`src/rtl/uart_rx_frame_timer_if.sv`:
```
// Control and status bundle between the UART receive FSM and the frame timer.
interface uart_rx_frame_timer_if #(
  parameter int unsigned PRESCALE_W = 6,
  parameter int unsigned BIT_CNT_W  = 4
);
  logic                  start;
  logic                  abort;
  logic [PRESCALE_W-1:0] Prescale;
  logic                  par_en;
  logic                  two_stop;
  logic                  busy;
  logic [PRESCALE_W-1:0] edge_cnt;
  logic [BIT_CNT_W-1:0]  bit_cnt;
  logic [1:0]            phase;
  logic                  sample_stb;
  logic [1:0]            sample_idx;
  logic                  bit_done;
  logic                  frame_done;

  modport master (
    output start, abort, Prescale, par_en, two_stop,
    input  busy, edge_cnt, bit_cnt, phase, sample_stb, sample_idx, bit_done, frame_done
  );

  modport slave (
    input  start, abort, Prescale, par_en, two_stop,
    output busy, edge_cnt, bit_cnt, phase, sample_stb, sample_idx, bit_done, frame_done
  );
endinterface

```
`src/rtl/uart_rx_frame_timer.sv`:
```
// UART receive oversampling timer: edge/bit counters, frame phase, sample strobes.
// Define UART_RX_OVERSAMPLE3_EN for three strobes per bit (majority voting).
module uart_rx_frame_timer #(
  parameter int unsigned DATA_WIDTH = 8,
  parameter int unsigned PRESCALE_W = 6,
  parameter int unsigned BIT_CNT_W  = $clog2(DATA_WIDTH + 4)
) (
  input logic                  CLK,
  input logic                  RST,
  uart_rx_frame_timer_if.slave bus
);

  typedef enum logic [0:0] {StIdle, StRun} state_e;

  state_e                state_q, state_d;
  logic [PRESCALE_W-1:0] edge_q, edge_d;
  logic [BIT_CNT_W-1:0]  bit_q, bit_d;
  logic [PRESCALE_W-1:0] p_q, p_d;
  logic                  pe_q, pe_d;
  logic                  ts_q, ts_d;

  logic                  run;
  logic                  bit_end;
  logic                  frame_end;
  logic [BIT_CNT_W-1:0]  last_bit;
  logic [PRESCALE_W-1:0] half;

  assign run       = (state_q == StRun);
  assign half      = p_q >> 1;
  assign last_bit  = BIT_CNT_W'(DATA_WIDTH + 1) + BIT_CNT_W'(pe_q) + BIT_CNT_W'(ts_q);
  assign bit_end   = run && (edge_q == p_q - PRESCALE_W'(1));
  assign frame_end = bit_end && (bit_q == last_bit);

  always_ff @(posedge CLK or posedge RST) begin
    if (RST) begin
      state_q <= StIdle;
      edge_q  <= '0;
      bit_q   <= '0;
      p_q     <= '0;
      pe_q    <= 1'b0;
      ts_q    <= 1'b0;
    end else begin
      state_q <= state_d;
      edge_q  <= edge_d;
      bit_q   <= bit_d;
      p_q     <= p_d;
      pe_q    <= pe_d;
      ts_q    <= ts_d;
    end
  end

  always_comb begin
    state_d = state_q;
    edge_d  = edge_q;
    bit_d   = bit_q;
    p_d     = p_q;
    pe_d    = pe_q;
    ts_d    = ts_q;
    if (bus.abort) begin
      state_d = StIdle;
      edge_d  = '0;
      bit_d   = '0;
    end else begin
      case (state_q)
        StIdle: begin
          if (bus.start) begin
            state_d = StRun;
            edge_d  = '0;
            bit_d   = '0;
            p_d     = bus.Prescale;
            pe_d    = bus.par_en;
            ts_d    = bus.two_stop;
          end
        end
        StRun: begin
          if (frame_end) begin
            edge_d = '0;
            bit_d  = '0;
            // A start on the last edge chains the next frame with no idle gap.
            if (bus.start) begin
              state_d = StRun;
              p_d     = bus.Prescale;
              pe_d    = bus.par_en;
              ts_d    = bus.two_stop;
            end else begin
              state_d = StIdle;
            end
          end else if (bit_end) begin
            edge_d = '0;
            bit_d  = bit_q + BIT_CNT_W'(1);
          end else begin
            edge_d = edge_q + PRESCALE_W'(1);
          end
        end
        default: begin
          state_d = StIdle;
          edge_d  = '0;
          bit_d   = '0;
        end
      endcase
    end
  end

  always_comb begin
    bus.busy       = run;
    bus.edge_cnt   = edge_q;
    bus.bit_cnt    = bit_q;
    bus.bit_done   = bit_end;
    bus.frame_done = frame_end;
    bus.sample_stb = 1'b0;
    bus.sample_idx = 2'd0;

    if (!run || bit_q == '0) begin
      bus.phase = 2'd0;
    end else if (bit_q <= BIT_CNT_W'(DATA_WIDTH)) begin
      bus.phase = 2'd1;
    end else if (pe_q && bit_q == BIT_CNT_W'(DATA_WIDTH + 1)) begin
      bus.phase = 2'd2;
    end else begin
      bus.phase = 2'd3;
    end

`ifdef UART_RX_OVERSAMPLE3_EN
    if (run) begin
      if (edge_q == half - PRESCALE_W'(1)) begin
        bus.sample_stb = 1'b1;
        bus.sample_idx = 2'd0;
      end else if (edge_q == half) begin
        bus.sample_stb = 1'b1;
        bus.sample_idx = 2'd1;
      end else if (edge_q == half + PRESCALE_W'(1)) begin
        bus.sample_stb = 1'b1;
        bus.sample_idx = 2'd2;
      end
    end
`else
    if (run && edge_q == half) begin
      bus.sample_stb = 1'b1;
      bus.sample_idx = 2'd1;
    end
`endif
  end

endmodule

```
`src/flat_wrapper.sv`:
```
// flat-port wrapper written by rule: the top's interface ports become plain ports
module uart_rx_frame_timer_flat 
#(
  parameter int unsigned DATA_WIDTH = 8,
  parameter int unsigned PRESCALE_W = 6,
  parameter int unsigned BIT_CNT_W  = $clog2(DATA_WIDTH + 4)
)
  (CLK, RST, bus_start, bus_abort, bus_Prescale, bus_par_en, bus_two_stop, bus_busy, bus_edge_cnt, bus_bit_cnt, bus_phase, bus_sample_stb, bus_sample_idx, bus_bit_done, bus_frame_done);
  uart_rx_frame_timer_if #(.PRESCALE_W(PRESCALE_W), .BIT_CNT_W(BIT_CNT_W)) bus_i ();
  input logic CLK;
  input logic RST;
  input wire logic [$bits(bus_i.start)-1:0] bus_start;
  input wire logic [$bits(bus_i.abort)-1:0] bus_abort;
  input wire logic [$bits(bus_i.Prescale)-1:0] bus_Prescale;
  input wire logic [$bits(bus_i.par_en)-1:0] bus_par_en;
  input wire logic [$bits(bus_i.two_stop)-1:0] bus_two_stop;
  output wire logic [$bits(bus_i.busy)-1:0] bus_busy;
  output wire logic [$bits(bus_i.edge_cnt)-1:0] bus_edge_cnt;
  output wire logic [$bits(bus_i.bit_cnt)-1:0] bus_bit_cnt;
  output wire logic [$bits(bus_i.phase)-1:0] bus_phase;
  output wire logic [$bits(bus_i.sample_stb)-1:0] bus_sample_stb;
  output wire logic [$bits(bus_i.sample_idx)-1:0] bus_sample_idx;
  output wire logic [$bits(bus_i.bit_done)-1:0] bus_bit_done;
  output wire logic [$bits(bus_i.frame_done)-1:0] bus_frame_done;
  assign bus_i.start = bus_start;
  assign bus_i.abort = bus_abort;
  assign bus_i.Prescale = bus_Prescale;
  assign bus_i.par_en = bus_par_en;
  assign bus_i.two_stop = bus_two_stop;
  assign bus_busy = bus_i.busy;
  assign bus_edge_cnt = bus_i.edge_cnt;
  assign bus_bit_cnt = bus_i.bit_cnt;
  assign bus_phase = bus_i.phase;
  assign bus_sample_stb = bus_i.sample_stb;
  assign bus_sample_idx = bus_i.sample_idx;
  assign bus_bit_done = bus_i.bit_done;
  assign bus_frame_done = bus_i.frame_done;
  uart_rx_frame_timer #(.DATA_WIDTH(DATA_WIDTH), .PRESCALE_W(PRESCALE_W), .BIT_CNT_W(BIT_CNT_W)) u_core (.CLK(CLK), .RST(RST), .bus(bus_i));
endmodule
```
`config.mk`:
```
export PLATFORM = ihp-sg13g2
export DESIGN_NAME = uart_rx_frame_timer_flat
export DESIGN_NICKNAME = d
export VERILOG_FILES = /design/src/rtl/uart_rx_frame_timer_if.sv /design/src/rtl/uart_rx_frame_timer.sv /design/src/flat_wrapper.sv
export SDC_FILE = /design/constraint.sdc
export NUM_CORES = 1
export LEC_CHECK = 0
export BUFFER_PORTS_ARGS = -buffer_cell sg13g2_buf_2
export CORE_MARGIN = 20
export CORE_UTILIZATION = 59
export DETAILED_ROUTE_END_ITERATION = 8
export GPL_ROUTABILITY_DRIVEN = 0
export PLACE_DENSITY = 0.9
export SETUP_SLACK_MARGIN = 0.05
export SLEW_MARGIN = 10
export SYNTH_ARGS = -nofsm -noshare
export SYNTH_HDL_FRONTEND = slang
export SYNTH_SLANG_ARGS = --single-unit
```
`constraint.sdc`:
```
create_clock -name CLK -period 2.2 [get_ports CLK]
set_input_delay 0.11 -clock CLK [delete_from_list [all_inputs] [get_ports CLK]]
set_output_delay 0.11 -clock CLK [all_outputs]
set_load 0.03 [all_outputs]
```
`ihp-sg13g2_excerpts/config.mk`:
```
# From ihp-sg13g2/config.mk (excerpt)
# The design's config.mk overrides what is set with ?=.
export DONT_USE_CELLS += \
sg13g2_lgcp_1 \
sg13g2_sighold \
sg13g2_slgcp_1 \
sg13g2_dfrbp_2
export IO_PLACER_V ?= Metal2
export IO_PLACER_H ?= Metal3
export MIN_ROUTING_LAYER    ?= Metal2
export MAX_ROUTING_LAYER    ?= Metal5
```
`ihp-sg13g2_excerpts/tech.lef`:
```
# From ihp-sg13g2/lef/sg13g2_tech.lef (excerpt)
LAYER Metal1
  TYPE ROUTING ;
  DIRECTION HORIZONTAL ;
  PITCH 0.42 ;
  WIDTH 0.16 ;
END Metal1
LAYER Metal2
  TYPE ROUTING ;
  DIRECTION VERTICAL ;
  PITCH 0.48 ;
  WIDTH 0.20 ;
END Metal2
LAYER Metal3
  TYPE ROUTING ;
  DIRECTION HORIZONTAL ;
  PITCH 0.42 ;
  WIDTH 0.20 ;
END Metal3
LAYER Metal4
  TYPE ROUTING ;
  DIRECTION VERTICAL ;
  PITCH 0.48 ;
  WIDTH 0.20 ;
END Metal4
LAYER Metal5
  TYPE ROUTING ;
  DIRECTION HORIZONTAL ;
  PITCH 0.42 ;
  WIDTH 0.20 ;
END Metal5
# From ihp-sg13g2/lef/sg13g2_stdcell.lef (excerpt)
SITE CoreSite
  CLASS CORE ;
  SIZE 0.48 BY 3.78 ;
END CoreSite
```
`ihp-sg13g2_excerpts/setRC.tcl`:
```
# From ihp-sg13g2/setRC.tcl (excerpt)
# Resistance in kohm and capacitance in pF, per um of wire. Final timing uses extracted values instead.
set_layer_rc -layer Metal2 -resistance 2.53519E-03 -capacitance 1.69121E-04
set_layer_rc -layer Metal3 -resistance 1.54329E-03 -capacitance 1.82832E-04
set_layer_rc -layer Metal4 -resistance 6.31424E-04 -capacitance 1.66454E-04
set_layer_rc -layer Metal5 -resistance 6.84051E-04 -capacitance 8.57431E-05
set_wire_rc -signal -resistance 2.07259E-03 -capacitance 1.73072E-04
set_wire_rc -clock -resistance 2.48603E-03 -capacitance 1.44812E-04
```
`ihp-sg13g2_excerpts/cells.lib`:
```
/* Parts of the Liberty data used for synthesis and timing (excerpt, values as in the source).
   Cells: for some kinds of gate, the type with the most instances after synthesis of run 1. It also
   covers part of the worst setup path after synthesis of run 1. Delay tables are given for some
   arcs of that path, cut to the rows and columns near its slews and loads. Where several tables fit
   an arc's edges, the slowest sets its delay; tables that set no delay on this path are left out.
   Further tables are examples, with their first few index points only. Everything else is left out.
   */
/* ihp-sg13g2/lib/sg13g2_stdcell_typ_1p20V_25C.lib */
library (sg13g2_stdcell_typ_1p20V_25C) {
  delay_model : table_lookup;
  capacitive_load_unit (1,pf);
  leakage_power_unit : "1pW";
  time_unit : "1ns";
  voltage_unit : "1V";
  input_threshold_pct_fall : 50;
  input_threshold_pct_rise : 50;
  nom_temperature : 25;
  nom_voltage : 1.2;
  output_threshold_pct_fall : 50;
  output_threshold_pct_rise : 50;
  slew_lower_threshold_pct_fall : 20;
  slew_lower_threshold_pct_rise : 20;
  slew_upper_threshold_pct_fall : 80;
  slew_upper_threshold_pct_rise : 80;
  operating_conditions (sg13g2_stdcell_typ_1p20V_25C) {
    process : 1;
    temperature : 25;
    voltage : 1.2;
  }
  lu_table_template (TIMING_DELAY_7x7ds1) {
    variable_1 : input_net_transition;
    variable_2 : total_output_net_capacitance;
  }
  power_lut_template (passive_POWER_7x1ds1) {
    variable_1 : input_transition_time;
  }
  cell (sg13g2_a21o_1) {
    area : 12.7008;
    pin (X) {
      direction : "output";
      function : "((A1*A2)+B1)";
      max_capacitance : 0.3;
      timing () {
        related_pin : "A1";
        timing_sense : positive_unate;
        timing_type : combinational;
        when : "!B1";
        cell_rise (TIMING_DELAY_7x7ds1) {
          index_1 ("0.0966, 0.174, 0.3294, 0.6408");
          index_2 ("0.001, 0.0234");
          values ( \
            "0.116643, 0.187459", \
            "0.142067, 0.214006", \
            "0.179515, 0.252822", \
            "0.23237, 0.310828" \
          );
        }
      }
    }
    pin (A1) {
      direction : "input";
      capacitance : 0.00271758;
    }
    pin (A2) {
      direction : "input";
      capacitance : 0.00280734;
    }
    pin (B1) {
      direction : "input";
      capacitance : 0.00263163;
    }
  }
  cell (sg13g2_buf_8) {
    area : 23.5872;
    pin (X) {
      direction : "output";
      function : "A";
      max_capacitance : 2.4;
      timing () {
        related_pin : "A";
        timing_sense : positive_unate;
        timing_type : combinational;
        cell_rise (TIMING_DELAY_7x7ds1) {
          index_1 ("0.0186, 0.0966");
          index_2 ("0.001, 0.1872, 0.312");
          values ( \
            "0.0558704, 0.128711, 0.172578", \
            "0.0936785, 0.167695, 0.211413" \
          );
        }
      }
    }
    pin (A) {
      direction : "input";
      capacitance : 0.00856578;
    }
  }
  cell (sg13g2_dfrbpq_1) {
    area : 48.9888;
    cell_leakage_power : 510.516;
    pin (Q) {
      direction : "output";
      function : "IQ";
      max_capacitance : 0.3;
      timing () {
        related_pin : "CLK";
        timing_sense : non_unate;
        timing_type : rising_edge;
        cell_rise (TIMING_DELAY_7x7ds1) {
          index_1 ("0.0186, 0.0966, 0.174");
          index_2 ("0.039, 0.0648");
          values ( \
            "0.264872, 0.336742", \
            "0.303134, 0.374646", \
            "0.328671, 0.400172" \
          );
        }
      }
    }
    pin (CLK) {
      direction : "input";
      capacitance : 0.00276968;
      internal_power () {
        rise_power (passive_POWER_7x1ds1) {
          index_1 ("0.0186, 0.0966, 0.174");
          values ( \
            "0.0110468, 0.0106605, 0.0106869" \
          );
        }
      }
    }
    pin (D) {
      direction : "input";
      capacitance : 0.00141962;
    }
    pin (RESET_B) {
      direction : "input";
      capacitance : 0.00508666;
    }
    ff (IQ,IQN) {
      clear : "RESET_B'";
      clocked_on : "CLK";
      next_state : "D";
    }
  }
  cell (sg13g2_mux2_1) {
    area : 18.144;
    cell_leakage_power : 246.339;
    pin (X) {
      direction : "output";
      function : "(!S*A0)+(S*A1)";
      max_capacitance : 0.3;
      timing () {
        related_pin : "S";
        timing_sense : negative_unate;
        timing_type : combinational;
        when : "(A0 * !A1)";
        cell_fall (TIMING_DELAY_7x7ds1) {
          index_1 ("0.0186, 0.0966, 0.174");
          index_2 ("0.001, 0.0234");
          values ( \
            "0.138607, 0.204684", \
            "0.171992, 0.237997", \
            "0.193266, 0.259153" \
          );
        }
      }
    }
    pin (A0) {
      direction : "input";
      capacitance : 0.00278055;
    }
    pin (A1) {
      direction : "input";
      capacitance : 0.00288461;
    }
    pin (S) {
      direction : "input";
      capacitance : 0.00505031;
    }
  }
  cell (sg13g2_nand2_1) {
    area : 7.2576;
    cell_leakage_power : 81.2456;
    pin (Y) {
      direction : "output";
      function : "!(A*B)";
      max_capacitance : 0.3;
    }
    pin (A) {
      direction : "input";
      capacitance : 0.00288593;
    }
    pin (B) {
      direction : "input";
      capacitance : 0.00297812;
    }
  }
  cell (sg13g2_o21ai_1) {
    area : 9.072;
    cell_leakage_power : 126.64;
    pin (Y) {
      direction : "output";
      function : "!((A1+A2)*B1)";
      max_capacitance : 0.3;
      timing () {
        related_pin : "A2";
        timing_sense : negative_unate;
        timing_type : combinational;
        cell_fall (TIMING_DELAY_7x7ds1) {
          index_1 ("0.0186, 0.0966, 0.174");
          index_2 ("0.001, 0.0234");
          values ( \
            "0.0393224, 0.133673", \
            "0.0625656, 0.168741", \
            "0.0752713, 0.197652" \
          );
        }
      }
    }
    pin (A1) {
      direction : "input";
      capacitance : 0.00337155;
    }
    pin (A2) {
      direction : "input";
      capacitance : 0.0033406;
    }
    pin (B1) {
      direction : "input";
      capacitance : 0.00320963;
    }
  }
  cell (sg13g2_xnor2_1) {
    area : 14.5152;
    pin (Y) {
      direction : "output";
      function : "!(A^B)";
      max_capacitance : 0.3;
      timing () {
        related_pin : "A";
        timing_sense : positive_unate;
        timing_type : combinational;
        when : "B";
        cell_rise (TIMING_DELAY_7x7ds1) {
          index_1 ("0.174, 0.3294, 0.6408");
          index_2 ("0.001, 0.0234");
          values ( \
            "0.125105, 0.195179", \
            "0.155739, 0.228027", \
            "0.198068, 0.277419" \
          );
        }
      }
    }
    pin (A) {
      direction : "input";
      capacitance : 0.00562179;
    }
    pin (B) {
      direction : "input";
      capacitance : 0.00508831;
    }
  }
}
```
== Use of the excerpt's cells after synthesis of run 1 ==
{| class="wikitable"
|+ Instances and area
! cell type !! count !! area of all instances (µm²)
|-
| dfrbpq_1 || 19 || 930.8
|-
| nand2_1 || 12 || 87.1
|-
| o21ai_1 || 10 || 90.7
|-
| mux2_1 || 9 || 163.3
|-
| xnor2_1 || 9 || 130.6
|-
| a21o_1 || 6 || 76.2
|-
| buf_8 || 2 || 47.2
|-
| other types (22) || 87 || 805.5
|-
| total || 154 || 2331.4
|}

== Cell delays on the worst setup path before layout of run 1 ==
No wires, ideal clock.

* Kind: flip-flop to flip-flop
* Launch clock arrival: 0.0000 ns

{| class="wikitable"
|+ Arc by arc
! cell type !! timing arc !! edge in and out !! input transition (ns) !! load capacitance (pF) !! arc delay (ns)
|-
| dfrbpq_1 || CLK to Q || rise to rise || 0.0000 || 0.0444 || 0.2709
|-
| xnor2_1 || A to Y || rise to rise || 0.1873 || 0.0081 || 0.1500
|-
| mux2_1 || S to X || rise to fall || 0.1115 || 0.0030 || 0.1818
|-
| a221oi_1 || A2 to Y || fall to rise || 0.0357 || 0.0174 || 0.2712
|-
| a21o_1 || A1 to X || rise to rise || 0.2825 || 0.0087 || 0.1933
|-
| buf_8 || A to X || rise to rise || 0.0562 || 0.0252 || 0.0836
|-
| o21ai_1 || A2 to Y || rise to fall || 0.0277 || 0.0028 || 0.0496
|-
| a21o_1 || A2 to X || fall to fall || 0.0619 || 0.0014 || 0.1192
|}

* Arrival time: 1.3195 ns
* Required time: 2.0806 ns
* Path slack: 0.7611 ns

==> results of run 1 <==
==> how the worst max path moves through the flow <==
stage | from | endpoint
after floorplan | u_core.bus.edge_cnt[5]$_DFFE_PP0P_ | u_core.bus.edge_cnt[1]$_DFFE_PP0P_
after global placement | u_core.bus.edge_cnt[5]$_DFFE_PP0P_ | u_core.p_q[5]$_DFFE_PP0P_
after detailed placement | u_core.p_q[1]$_DFFE_PP0P_ | u_core.p_q[5]$_DFFE_PP0P_
after CTS | u_core.bus.edge_cnt[5]$_DFFE_PP0P_ | bus_frame_done
after global routing | u_core.bus.edge_cnt[3]$_DFFE_PP0P_ | bus_frame_done
final | u_core.bus.edge_cnt[5]$_DFFE_PP0P_ | bus_frame_done
==> state kept, by name, indices dropped and copies added, names as in the netlist <==
register             count
u_core.p_q               6
u_core.ts_q              1
u_core.pe_q              1
u_core.bus.bit_cnt       4
u_core.bus.edge_cnt      6
u_core.bus.busy          1
==> placed cells by master (no fill, tap or decap), types with 2 or more instances in the layout <==
cell	Yosys	layout
sg13g2_buf_2	0	33
sg13g2_dfrbpq_1	19	19
sg13g2_nand2_1	12	12
sg13g2_nand3_1	11	11
sg13g2_o21ai_1	10	10
sg13g2_nor3_1	9	9
sg13g2_nor2_1	9	9
sg13g2_a21oi_1	9	9
sg13g2_xnor2_1	9	9
sg13g2_mux2_1	9	9
sg13g2_nor2b_1	8	8
sg13g2_inv_1	6	7
sg13g2_buf_1	4	7
sg13g2_nand2b_1	6	6
sg13g2_a21o_1	6	6
sg13g2_xor2_1	4	4
sg13g2_a22oi_1	3	3
sg13g2_nor4_1	3	3
sg13g2_and2_1	3	3
sg13g2_a221oi_1	2	2
sg13g2_nand4_1	2	2
==> final cells by class <==
cell class                 instances  area (um2)
clock buffer                       5       45.36
clock inverter                     1       5.443
fill                             170       927.2
inverter                           7       39.92
multi-input combinational        121        1277
sequential                        19       930.8
tie                                1       7.258
timing repair buffer              35       304.8
==> report_power, final <==
group	internal (mW)	switching [mW]
registers	0.501	0.0300
logic	0.0622	0.0627
clock network	0.0465	0.0716
total	0.609	0.164
==> logic make-up (layout without fill, tap and decap cells) <==
family | after synthesis | count (layout)
AO/OA/AOI/OAI | 30 | 30
buffers and inverters | 13 | 48
AND/OR/NAND/NOR | 69 | 69
flip-flops | 19 | 19
other | 1 | 1
multiplexers | 9 | 9
XOR/XNOR | 13 | 13
==> metal layers <==
layer | vias to the layer above | share of wire [%] | global-route usage (%)
Metal2 | 521 | 54 | 15.41
Metal5 | - | 0 | 0
Metal3 | 13 | 44 | 9.636
Metal4 | 0 | 1.6 | 0
Metal1 | 623 | - | -
==> stage by stage <==
| stage | area, um2 | cells |
|---|---|---|
| final | 2611 | 189 |
| after CTS | 2611 | 189 |
| after detailed placement | 2560 | 183 |
| after global routing | 2611 | 189 |
| after global placement | 2560 | 183 |
| after floorplan | 2332 | 154 |
==> impl_metrics.json, run 1 <==
{
  "cts_tree": "done",
  "syn_to_final_growth_pct": 11.98,
  "clk_pin_slew_worst_paths_ns": 0.06,
  "drcViolationCount": 0,
  "synth_flop_cell": "sg13g2_dfrbpq_1",
  "synthesis.instances": 154,
  "clockBufferDepth": 2,
  "track_usage_pct": 6.079,
  "worst_r2r_endpoint": "u_core.p_q[2]$_DFFE_PP0P_",
  "clk_root_buffer_cell": "sg13g2_buf_2",
  "hold_depth": 2,
  "synth.area.top_cells": "sg13g2_dfrbpq_1 (40%), sg13g2_mux2_1 (7.0%), sg13g2_xnor2_1 (5.6%)",
  "post_synth_instance_area_um2": 2332,
  "via_count": 1157,
  "netlist-cell-type-count": 29,
  "finalMaxSlewViolations": 0,
  "synth_comb_area_leader": "simple AND/OR/NAND/NOR gates",
  "drt_wl_total_um": 4441,
  "drive_gt1_share_pct": 19.05,
  "wirelength_metal2_um": 2412,
  "vdd_ir_drop_max_mv": 2.804,
  "crit_required_ns": 2.09,
  "critical_path_peak_fanout": 5,
  "floorplan.io_pins": 30,
  "clk-insertion-delay-late_ns": 0.19,
  "timing_hold_violations_final": 0,
  "rsz_0062_raised_after_global_routing": "false",
  "die_w_um": 102.9,
  "synthMuxAreaShare_pct": 7.004,
  "yosysSeqAreaShare_pct": 39.92,
  "endpoint_of_the_worst_hold_path": "u_core.bus.busy$_DFF_PP0_",
  "worst-r2r-setup-slack_ns": 0.63,
  "total_leakage_power_nw": 70.74,
  "timing.max_cap.violations": 0,
  "hold_class": "input pin to flop",
  "n_tap_cell": 0,
  "cts_post_setup_buffers_inserted": 0,
  "ff_to_ff_path_depth": 6,
  "floorplan.die_area_um2": 10580,
  "cts_sinks": 19,
  "detailroute.wirelength.metal4_um": 73,
  "fin_ws_ns": 0.6025,
  "post_cts_hold_buffer_count": 0,
  "cts_resized": 0,
  "critical_path.cell_chain": "xnor2_1 -> mux2_1 -> a221oi_1 -> nand2_2 -> nor2_1 -> buf_2",
  "fmax_mhz": 626.0,
  "setup_tns_final_ns": 0,
  "yosys.area.top_type": "sg13g2_dfrbpq_1",
  "yosys.area_share.simple_pct": 26.38,
  "fanout_violations": 0,
  "yosysWarningCount": 1,
  "syn_area_per_cell_um2": 15.14,
  "run_status": "finished clean",
  "coreArea_um2": 3538,
  "die_y_um": 102.9,
  "synth.top_cell.area_share_pct": 39.92,
  "setup_violation_total_in_the_final_timing_report": 0,
  "grt_max_degree": 9,
  "end_kind": "output port",
  "startpoint_type_of_the_worst_setup_path": "flop",
  "antenna_found_initial": 0,
  "max_slew.worst_pin.slew_ns": 0.3641,
  "start_util_pct": 65.90,
  "synth_top_cells_by_count": "sg13g2_dfrbpq_1 (19), sg13g2_nand2_1 (12), sg13g2_nand3_1 (11)",
  "criticalPathCategory": "flop to output port",
  "largest_delay_contributor_family_on_the_critical_path": "compound AO/OA/AOI/OAI gates",
  "timing.critical_path.arrival_ns": 1.49,
  "drt_iter0_drc": 77,
  "clock_tree.htree_level_count": 2,
  "hp-start": "bus_abort",
  "period_share_pct": 72.61,
  "critical_path.n_buffers_inverters": 1,
  "grt_pass1_vias": 1175,
  "clock_skew_ns": 0.01140,
  "routedWlPerCell_um": 23.50,
  "grt-ovfl-total": 0,
  "vias_per_cell": 6.122,
  "finish.net_count": 202,
  "slew_limit_headroom_pct": 85.48,
  "critical_path_cell_count": 6,
  "synth_seq_cells": 19,
  "fin_crit_ns": 1.597,
  "remaining_antenna_violation_count_after_routing": 0,
  "synthXorXnorAreaFrac_pct": 8.094,
  "startpoint_of_the_worst_slack_reg_to_reg_timing_path": "u_core.bus.edge_cnt[5]$_DFFE_PP0P_",
  "wl_metal3_um": 1956,
  "final_cell_utilization_of_the_core_pct": 73.79,
  "detailedRoute.firstPassIterationCount": 4,
  "insertedDiodeCount": 0,
  "power.density_cell_area_nw_per_um2": 296.3,
  "synth_compound_gate_area_share_pct": 13.30,
  "critPathMaxStageDelay_ns": 0.34,
  "synth_most_common_cell": "sg13g2_dfrbpq_1",
  "place_ws_ns": 0.6587,
  "placed_wire_length_estimate_um": 3599,
  "rows": 15,
  "grt_first_pass_wirelength_um": 7113,
  "numCtsBuffers": 5,
  "crit_path_top_delay_cell": "sg13g2_a221oi_1",
  "postSynthNetCount": 166,
  "final.hold.worst_slack_ns": 0.08653,
  "numPortBuffers": 28,
  "p_total_mw": 0.7736
}
Note: power is estimated with default switching activity, not from simulation.
==> run 2: changes to the inputs <==
--- a/config.mk
+++ b/config.mk
@@ -7,10 +7,10 @@
 export LEC_CHECK = 0
 export BUFFER_PORTS_ARGS = -buffer_cell sg13g2_buf_2
 export CORE_MARGIN = 20
-export CORE_UTILIZATION = 59
+export CORE_UTILIZATION = 55
 export DETAILED_ROUTE_END_ITERATION = 8
 export GPL_ROUTABILITY_DRIVEN = 0
-export PLACE_DENSITY = 0.9
+export PLACE_DENSITY = 0.85
 export SETUP_SLACK_MARGIN = 0.05
 export SLEW_MARGIN = 10
 export SYNTH_ARGS = -nofsm -noshare
==> constraint.sdc (replaced) <==
create_clock -name CLK -period 1.5 [get_ports CLK]
set_input_delay 0.075 -clock CLK [delete_from_list [all_inputs] [get_ports CLK]]
set_output_delay 0.075 -clock CLK [all_outputs]
set_load 0.03 [all_outputs]
==> impl_metrics.json, run 2 (same netlist as run 1, synthesis figures left out) <==
{
  "coreArea_um2": 3919,
  "setup_violation_total_in_the_final_timing_report": 0,
  "clk_root_buffer_cell": "sg13g2_buf_2",
  "cell_internal_pwr_mw": 0.9096,
  "share_seq_of_total_power_pct": 67.6,
  "cts_sinks": 19,
  "timing.max_cap.violations": 0,
  "clk-insertion-delay-late_ns": 0.19,
  "crit_required_ns": 1.42,
  "drt_iter0_drc": 92,
  "grt_pass1_vias": 1169,
  "p_total_mw": 1.159,
  "startpoint_of_the_worst_slack_reg_to_reg_timing_path": "u_core.bus.edge_cnt[5]$_DFFE_PP0P_",
  "p_comb_share_pct": 17.6,
  "grt_first_pass_wirelength_um": 7416,
  "cp-endpoint": "bus_frame_done",
  "routedWlPerCell_um": 23.26,
  "drcViolationCount": 0,
  "fin_crit_ns": 1.411,
  "mostFrequentLayoutCell": "sg13g2_buf_2",
  "netSwitchingFraction_pct": 21.54,
  "rows": 16,
  "clk_network_pwr_share_pct": 14.8,
  "max_slew.worst_pin.slew_ns": 0.2370,
  "floorplan.die_area_um2": 11050,
  "end_kind": "output port",
  "power.density_cell_area_nw_per_um2": 424.3,
  "clock_tree.htree_level_count": 2,
  "cts_tree": "done",
  "critPathMaxStageDelay_ns": 0.21,
  "ff_to_ff_path_depth": 7,
  "clockBufferDepth": 2,
  "start_util_pct": 59.49,
  "die_w_um": 105.1,
  "placed_cell_area_um2": 2575,
  "remaining_antenna_violation_count_after_routing": 0,
  "placed_wire_length_estimate_um": 3591,
  "die_y_um": 105.1,
  "finalMaxSlewViolations": 0,
  "fmax_mhz": 709.0,
  "hold_class": "input pin to flop",
  "run_status": "finished clean",
  "drive_gt1_share_pct": 22.61,
  "n_tap_cell": 0,
  "finish.net_count": 212,
  "vias_per_cell": 6.111,
  "setup_tns_final_ns": 0,
  "startpoint_type_of_the_worst_setup_path": "flop",
  "track_usage_pct": 6.132,
  "p_sw_mw": 0.2498,
  "floorplan.io_pins": 30,
  "criticalPathCategory": "flop to output port",
  "rsz_0062_raised_after_global_routing": "true",
  "numCtsBuffers": 5,
  "grt_max_degree": 9,
  "timing_hold_violations_final": 0,
  "clk_pin_slew_worst_paths_ns": 0.05,
  "detailedRoute.firstPassIterationCount": 4,
  "numPortBuffers": 28,
  "vdd_ir_drop_max_mv": 2.582,
  "cp-startpoint": "u_core.bus.edge_cnt[5]$_DFFE_PP0P_",
  "worst_r2r_endpoint": "u_core.ts_q$_DFFE_PP0P_",
  "critical_path_peak_fanout": 4,
  "clock_skew_ns": 0.007629,
  "insertedDiodeCount": 0,
  "layout_common_cells": "sg13g2_buf_2 (32), sg13g2_buf_1 (16), sg13g2_dfrbpq_1 (16)",
  "via_count": 1216,
  "fanout_violations": 0,
  "slew_limit_headroom_pct": 90.55,
  "final_design_area_no_fill_um2": 2732,
  "crit_path_top_delay_cell": "sg13g2_dfrbpq_2",
  "timing.critical_path.arrival_ns": 1.34,
  "critical_path.cell_chain": "xnor2_1 -> mux2_1 -> a221oi_1 -> buf_2 -> nand2_2 -> nor2_2 -> buf_4",
  "worst-r2r-setup-slack_ns": 0.09,
  "antenna_found_initial": 0,
  "total_leakage_power_nw": 87.95,
  "drt_wl_total_um": 4629,
  "hp-start": "bus_abort",
  "grt-ovfl-total": 0,
  "syn_to_final_growth_pct": 17.20,
  "period_share_pct": 94.03,
  "final_cell_utilization_of_the_core_pct": 69.72
}
==> run 2: through the flow <==
stage | setup WS [ns] | hold slack [ns] | cells
6_report | 0.08948 | 0.05690 | 199
5_1_grt | -0.03619 | 0.04872 | 199
4_1_cts | 0.05089 | 0.04984 | 194
3_5_place_dp | 0.06492 | 0.2527 | 185
3_3_place_gp | 0.1335 | 0.2497 | 185
2_1_floorplan | 0.06112 | 0.1277 | 154
==> run 2: layout make-up <==
type                            count  area [um2]
Sequential cell                    19       936.2
Inverter                            7       39.92
Tie cell                            1       7.258
Clock buffer                        5       45.36
Timing Repair Buffer               45       399.2
Clock inverter                      1       5.443
Multi-Input combinational cell    121        1299
Fill cell                         192        1187
==> run 2: power groups by stage <==
| stage | Clock (mW) | Sequential, mW | Combinational (mW) |
|---|---|---|---|
| 6_report | 0.172 | 0.784 | 0.204 |
| 5_1_grt | 0.200 | 0.788 | 0.223 |
| 4_1_cts | 0.178 | 0.782 | 0.189 |
| 3_5_place_dp | 0 | 0.792 | 0.180 |
| 3_3_place_gp | 0 | 0.788 | 0.173 |
| 2_1_floorplan | 0 | 0.783 | 0.136 |
==> run 2: how the worst min path moves through the flow <==
stage / cells past startpoint / endpoint / slack (ns)
2_1_floorplan: 1 / u_core.bus.busy$_DFF_PP0_ / 0.13
3_3_place_gp: 2 / u_core.bus.busy$_DFF_PP0_ / 0.25
3_5_place_dp: 2 / u_core.bus.busy$_DFF_PP0_ / 0.25
4_1_cts: 2 / u_core.bus.busy$_DFF_PP0_ / 0.05
5_1_grt: 2 / u_core.p_q[4]$_DFFE_PP0P_ / 0.05
6_report: 2 / u_core.bus.busy$_DFF_PP0_ / 0.06
==> run 2: worst max-delay path: cells and delay by family (launching register included) <==
kind / cells / cell delay [ns]
AND/OR/NAND/NOR: 2 / 0.15
buffers and inverters: 2 / 0.26
multiplexers: 1 / 0.19
flip-flops: 1 / 0.21
XOR/XNOR: 1 / 0.13
AO/OA/AOI/OAI: 1 / 0.21
==> run 2: what timing repair did <==
action,in CTS,in global routing
gates resized for setup,1,11
endpoints found under the setup margin,2,17
setup buffers,3,5
hold buffers,0,0
pin swaps,2,2
==> run 2: routing by layer <==
layer	GRT usage, %	routed length [um]	vias up
Metal5	0	0	-
Metal3	8.732	1904	43
Metal4	0	158	0
Metal2	16.93	2566	533
Metal1	-	-	640
==> run 3: changes to the inputs <==
--- a/config.mk
+++ b/config.mk
@@ -7,10 +7,10 @@
 export LEC_CHECK = 0
 export BUFFER_PORTS_ARGS = -buffer_cell sg13g2_buf_2
 export CORE_MARGIN = 20
-export CORE_UTILIZATION = 55
+export CORE_UTILIZATION = 59
 export DETAILED_ROUTE_END_ITERATION = 8
 export GPL_ROUTABILITY_DRIVEN = 0
-export PLACE_DENSITY = 0.85
+export PLACE_DENSITY = 0.9
 export SETUP_SLACK_MARGIN = 0.05
 export SLEW_MARGIN = 10
 export SYNTH_ARGS = -nofsm -noshare
==> constraint.sdc (replaced) <==
create_clock -name CLK -period 1.8 [get_ports CLK]
set_input_delay 0.09 -clock CLK [delete_from_list [all_inputs] [get_ports CLK]]
set_output_delay 0.09 -clock CLK [all_outputs]
set_load 0.03 [all_outputs]
==> impl_metrics.json, run 3 (same netlist as run 1, synthesis figures left out) <==
{
  "placed_cell_area_um2": 2567,
  "die_w_um": 102.9,
  "drive_gt1_share_pct": 18.95,
  "cp-startpoint": "u_core.bus.edge_cnt[5]$_DFFE_PP0P_",
  "ff_to_ff_path_depth": 7,
  "timing.max_cap.violations": 0,
  "power.density_cell_area_nw_per_um2": 362.3,
  "worst_r2r_endpoint": "u_core.bus.edge_cnt[1]$_DFFE_PP0P_",
  "n_tap_cell": 0,
  "floorplan.die_area_um2": 10580,
  "gr-max-usage-layer": "Metal2",
  "finalMaxSlewViolations": 0,
  "clk_pin_slew_worst_paths_ns": 0.06,
  "hold_depth": 2,
  "slew_limit_headroom_pct": 88.37,
  "worst-r2r-setup-slack_ns": 0.32,
  "floorplan.io_pins": 30,
  "critical_path.cell_chain": "xnor2_1 -> mux2_1 -> a221oi_1 -> buf_1 -> nand2_2 -> nor2_1 -> buf_2",
  "startpoint_type_of_the_worst_setup_path": "flop",
  "fin_crit_ns": 1.548,
  "fmax_mhz": 646.1,
  "num-fill-cells": 162,
  "rsz_0062_raised_after_global_routing": "false",
  "timing_hold_violations_final": 0,
  "gr-usage-metal2_pct": 16.05,
  "insertedDiodeCount": 0,
  "crit_path_top_delay_cell": "sg13g2_dfrbpq_1",
  "clockBufferDepth": 2,
  "mostFrequentLayoutCell": "sg13g2_buf_2",
  "timing.critical_path.arrival_ns": 1.46,
  "final_design_area_no_fill_um2": 2618,
  "drt_wl_total_um": 4596,
  "clock_tree.htree_level_count": 2,
  "clk-insertion-delay-late_ns": 0.19,
  "max_slew.worst_pin.slew_ns": 0.2915,
  "critical_path_peak_fanout": 5,
  "period_share_pct": 85.99,
  "cts_sinks": 19,
  "hold_class": "input pin to flop",
  "die_y_um": 102.9,
  "start_util_pct": 65.90,
  "clock_skew_ns": 0.009854,
  "run_status": "finished clean",
  "grt_first_pass_wirelength_um": 7286,
  "end_kind": "output port",
  "endpoint_of_the_worst_hold_path": "u_core.bus.busy$_DFF_PP0_",
  "layout_common_cells": "sg13g2_buf_2 (33), sg13g2_dfrbpq_1 (19), sg13g2_nand2_1 (12)",
  "grt_max_degree": 9,
  "criticalPathCategory": "flop to output port",
  "final.hold.worst_slack_ns": 0.06610,
  "grt_pass1_vias": 1151,
  "grt-ovfl-total": 0,
  "coreArea_um2": 3538,
  "placed_wire_length_estimate_um": 3640,
  "startpoint_of_the_worst_slack_reg_to_reg_timing_path": "u_core.bus.edge_cnt[5]$_DFFE_PP0P_",
  "drcViolationCount": 0,
  "clk_root_buffer_cell": "sg13g2_buf_2",
  "largest_delay_contributor_family_on_the_critical_path": "buffers and inverters",
  "total_leakage_power_nw": 72.44,
  "rows": 15,
  "syn_to_final_growth_pct": 12.30,
  "detailedRoute.firstPassIterationCount": 4,
  "grt.metal3_usage_pct": 9.670,
  "cts_post_setup_buffers_inserted": 0,
  "use_metal4_pct": 0.5455,
  "setup_violation_total_in_the_final_timing_report": 0,
  "track_usage_pct": 6.343,
  "antenna_found_initial": 0,
  "via_count": 1206,
  "numCtsBuffers": 5,
  "drt_iter0_drc": 77,
  "vias_per_cell": 6.347,
  "numPortBuffers": 28,
  "critical_path.n_buffers_inverters": 2,
  "fanout_violations": 0,
  "finish.net_count": 203,
  "setup_tns_final_ns": 0,
  "hp-start": "bus_abort",
  "vdd_ir_drop_max_mv": 4.169,
  "cts_tree": "done",
  "cts_resized": 0,
  "crit_required_ns": 1.71,
  "remaining_antenna_violation_count_after_routing": 0,
  "routedWlPerCell_um": 24.19,
  "post_cts_hold_buffer_count": 0,
  "critPathMaxStageDelay_ns": 0.25
}
-- run 3: final cells by class --
class | instances | area [um2] | share of cell area (%)
Inverter | 7 | 39.92 | 1.525
Clock buffer | 5 | 45.36 | 1.733
Multi-Input combinational cell | 121 | 1277 | 48.79
Clock inverter | 1 | 5.443 | 0.2079
Tie cell | 1 | 7.258 | 0.2772
Timing Repair Buffer | 36 | 312.1 | 11.92
Sequential cell | 19 | 930.8 | 35.55
-- run 3: power breakdown --
part           internal [mW]  switching (mW)
registers              0.612          0.0379
logic                 0.0774          0.0752
clock network         0.0569          0.0892
total                  0.746           0.202
-- run 3: how the worst max path moves through the flow --
stage	end	slack (ns)	depth (start not counted)
after global placement	u_core.bus.edge_cnt[1]$_DFFE_PP0P_	0.45	7
after floorplan	u_core.bus.edge_cnt[1]$_DFFE_PP0P_	0.36	7
after detailed placement	u_core.bus.edge_cnt[1]$_DFFE_PP0P_	0.34	7
after global routing	bus_frame_done	0.09	7
after CTS	bus_frame_done	0.24	7
final	bus_frame_done	0.25	7
-- run 3: per-stage QoR --
| step | std cells | setup WS (ns) | total power, mW | utilization [%] |
|---|---|---|---|---|
| floorplan | 154 | 0.3611 | 0.7664 | - |
| detailed placement | 184 | 0.3448 | 0.8087 | 72.56 |
| global placement | 184 | 0.4501 | 0.7961 | 72.56 |
| CTS | 190 | 0.2383 | 0.9517 | 74.00 |
| global route | 190 | 0.08734 | 0.9874 | 74.00 |
| finish | 190 | 0.2522 | 0.9486 | 74.00 |
-- run 3: per-layer routing --
metal / wire [um] / up-vias / part of all wire, %
Metal5: 28 / - / 0.61
Metal4: 229 / 3 / 5.0
Metal3: 1957 / 42 / 43
Metal2: 2380 / 540 / 52
Metal1: - / 621 / -
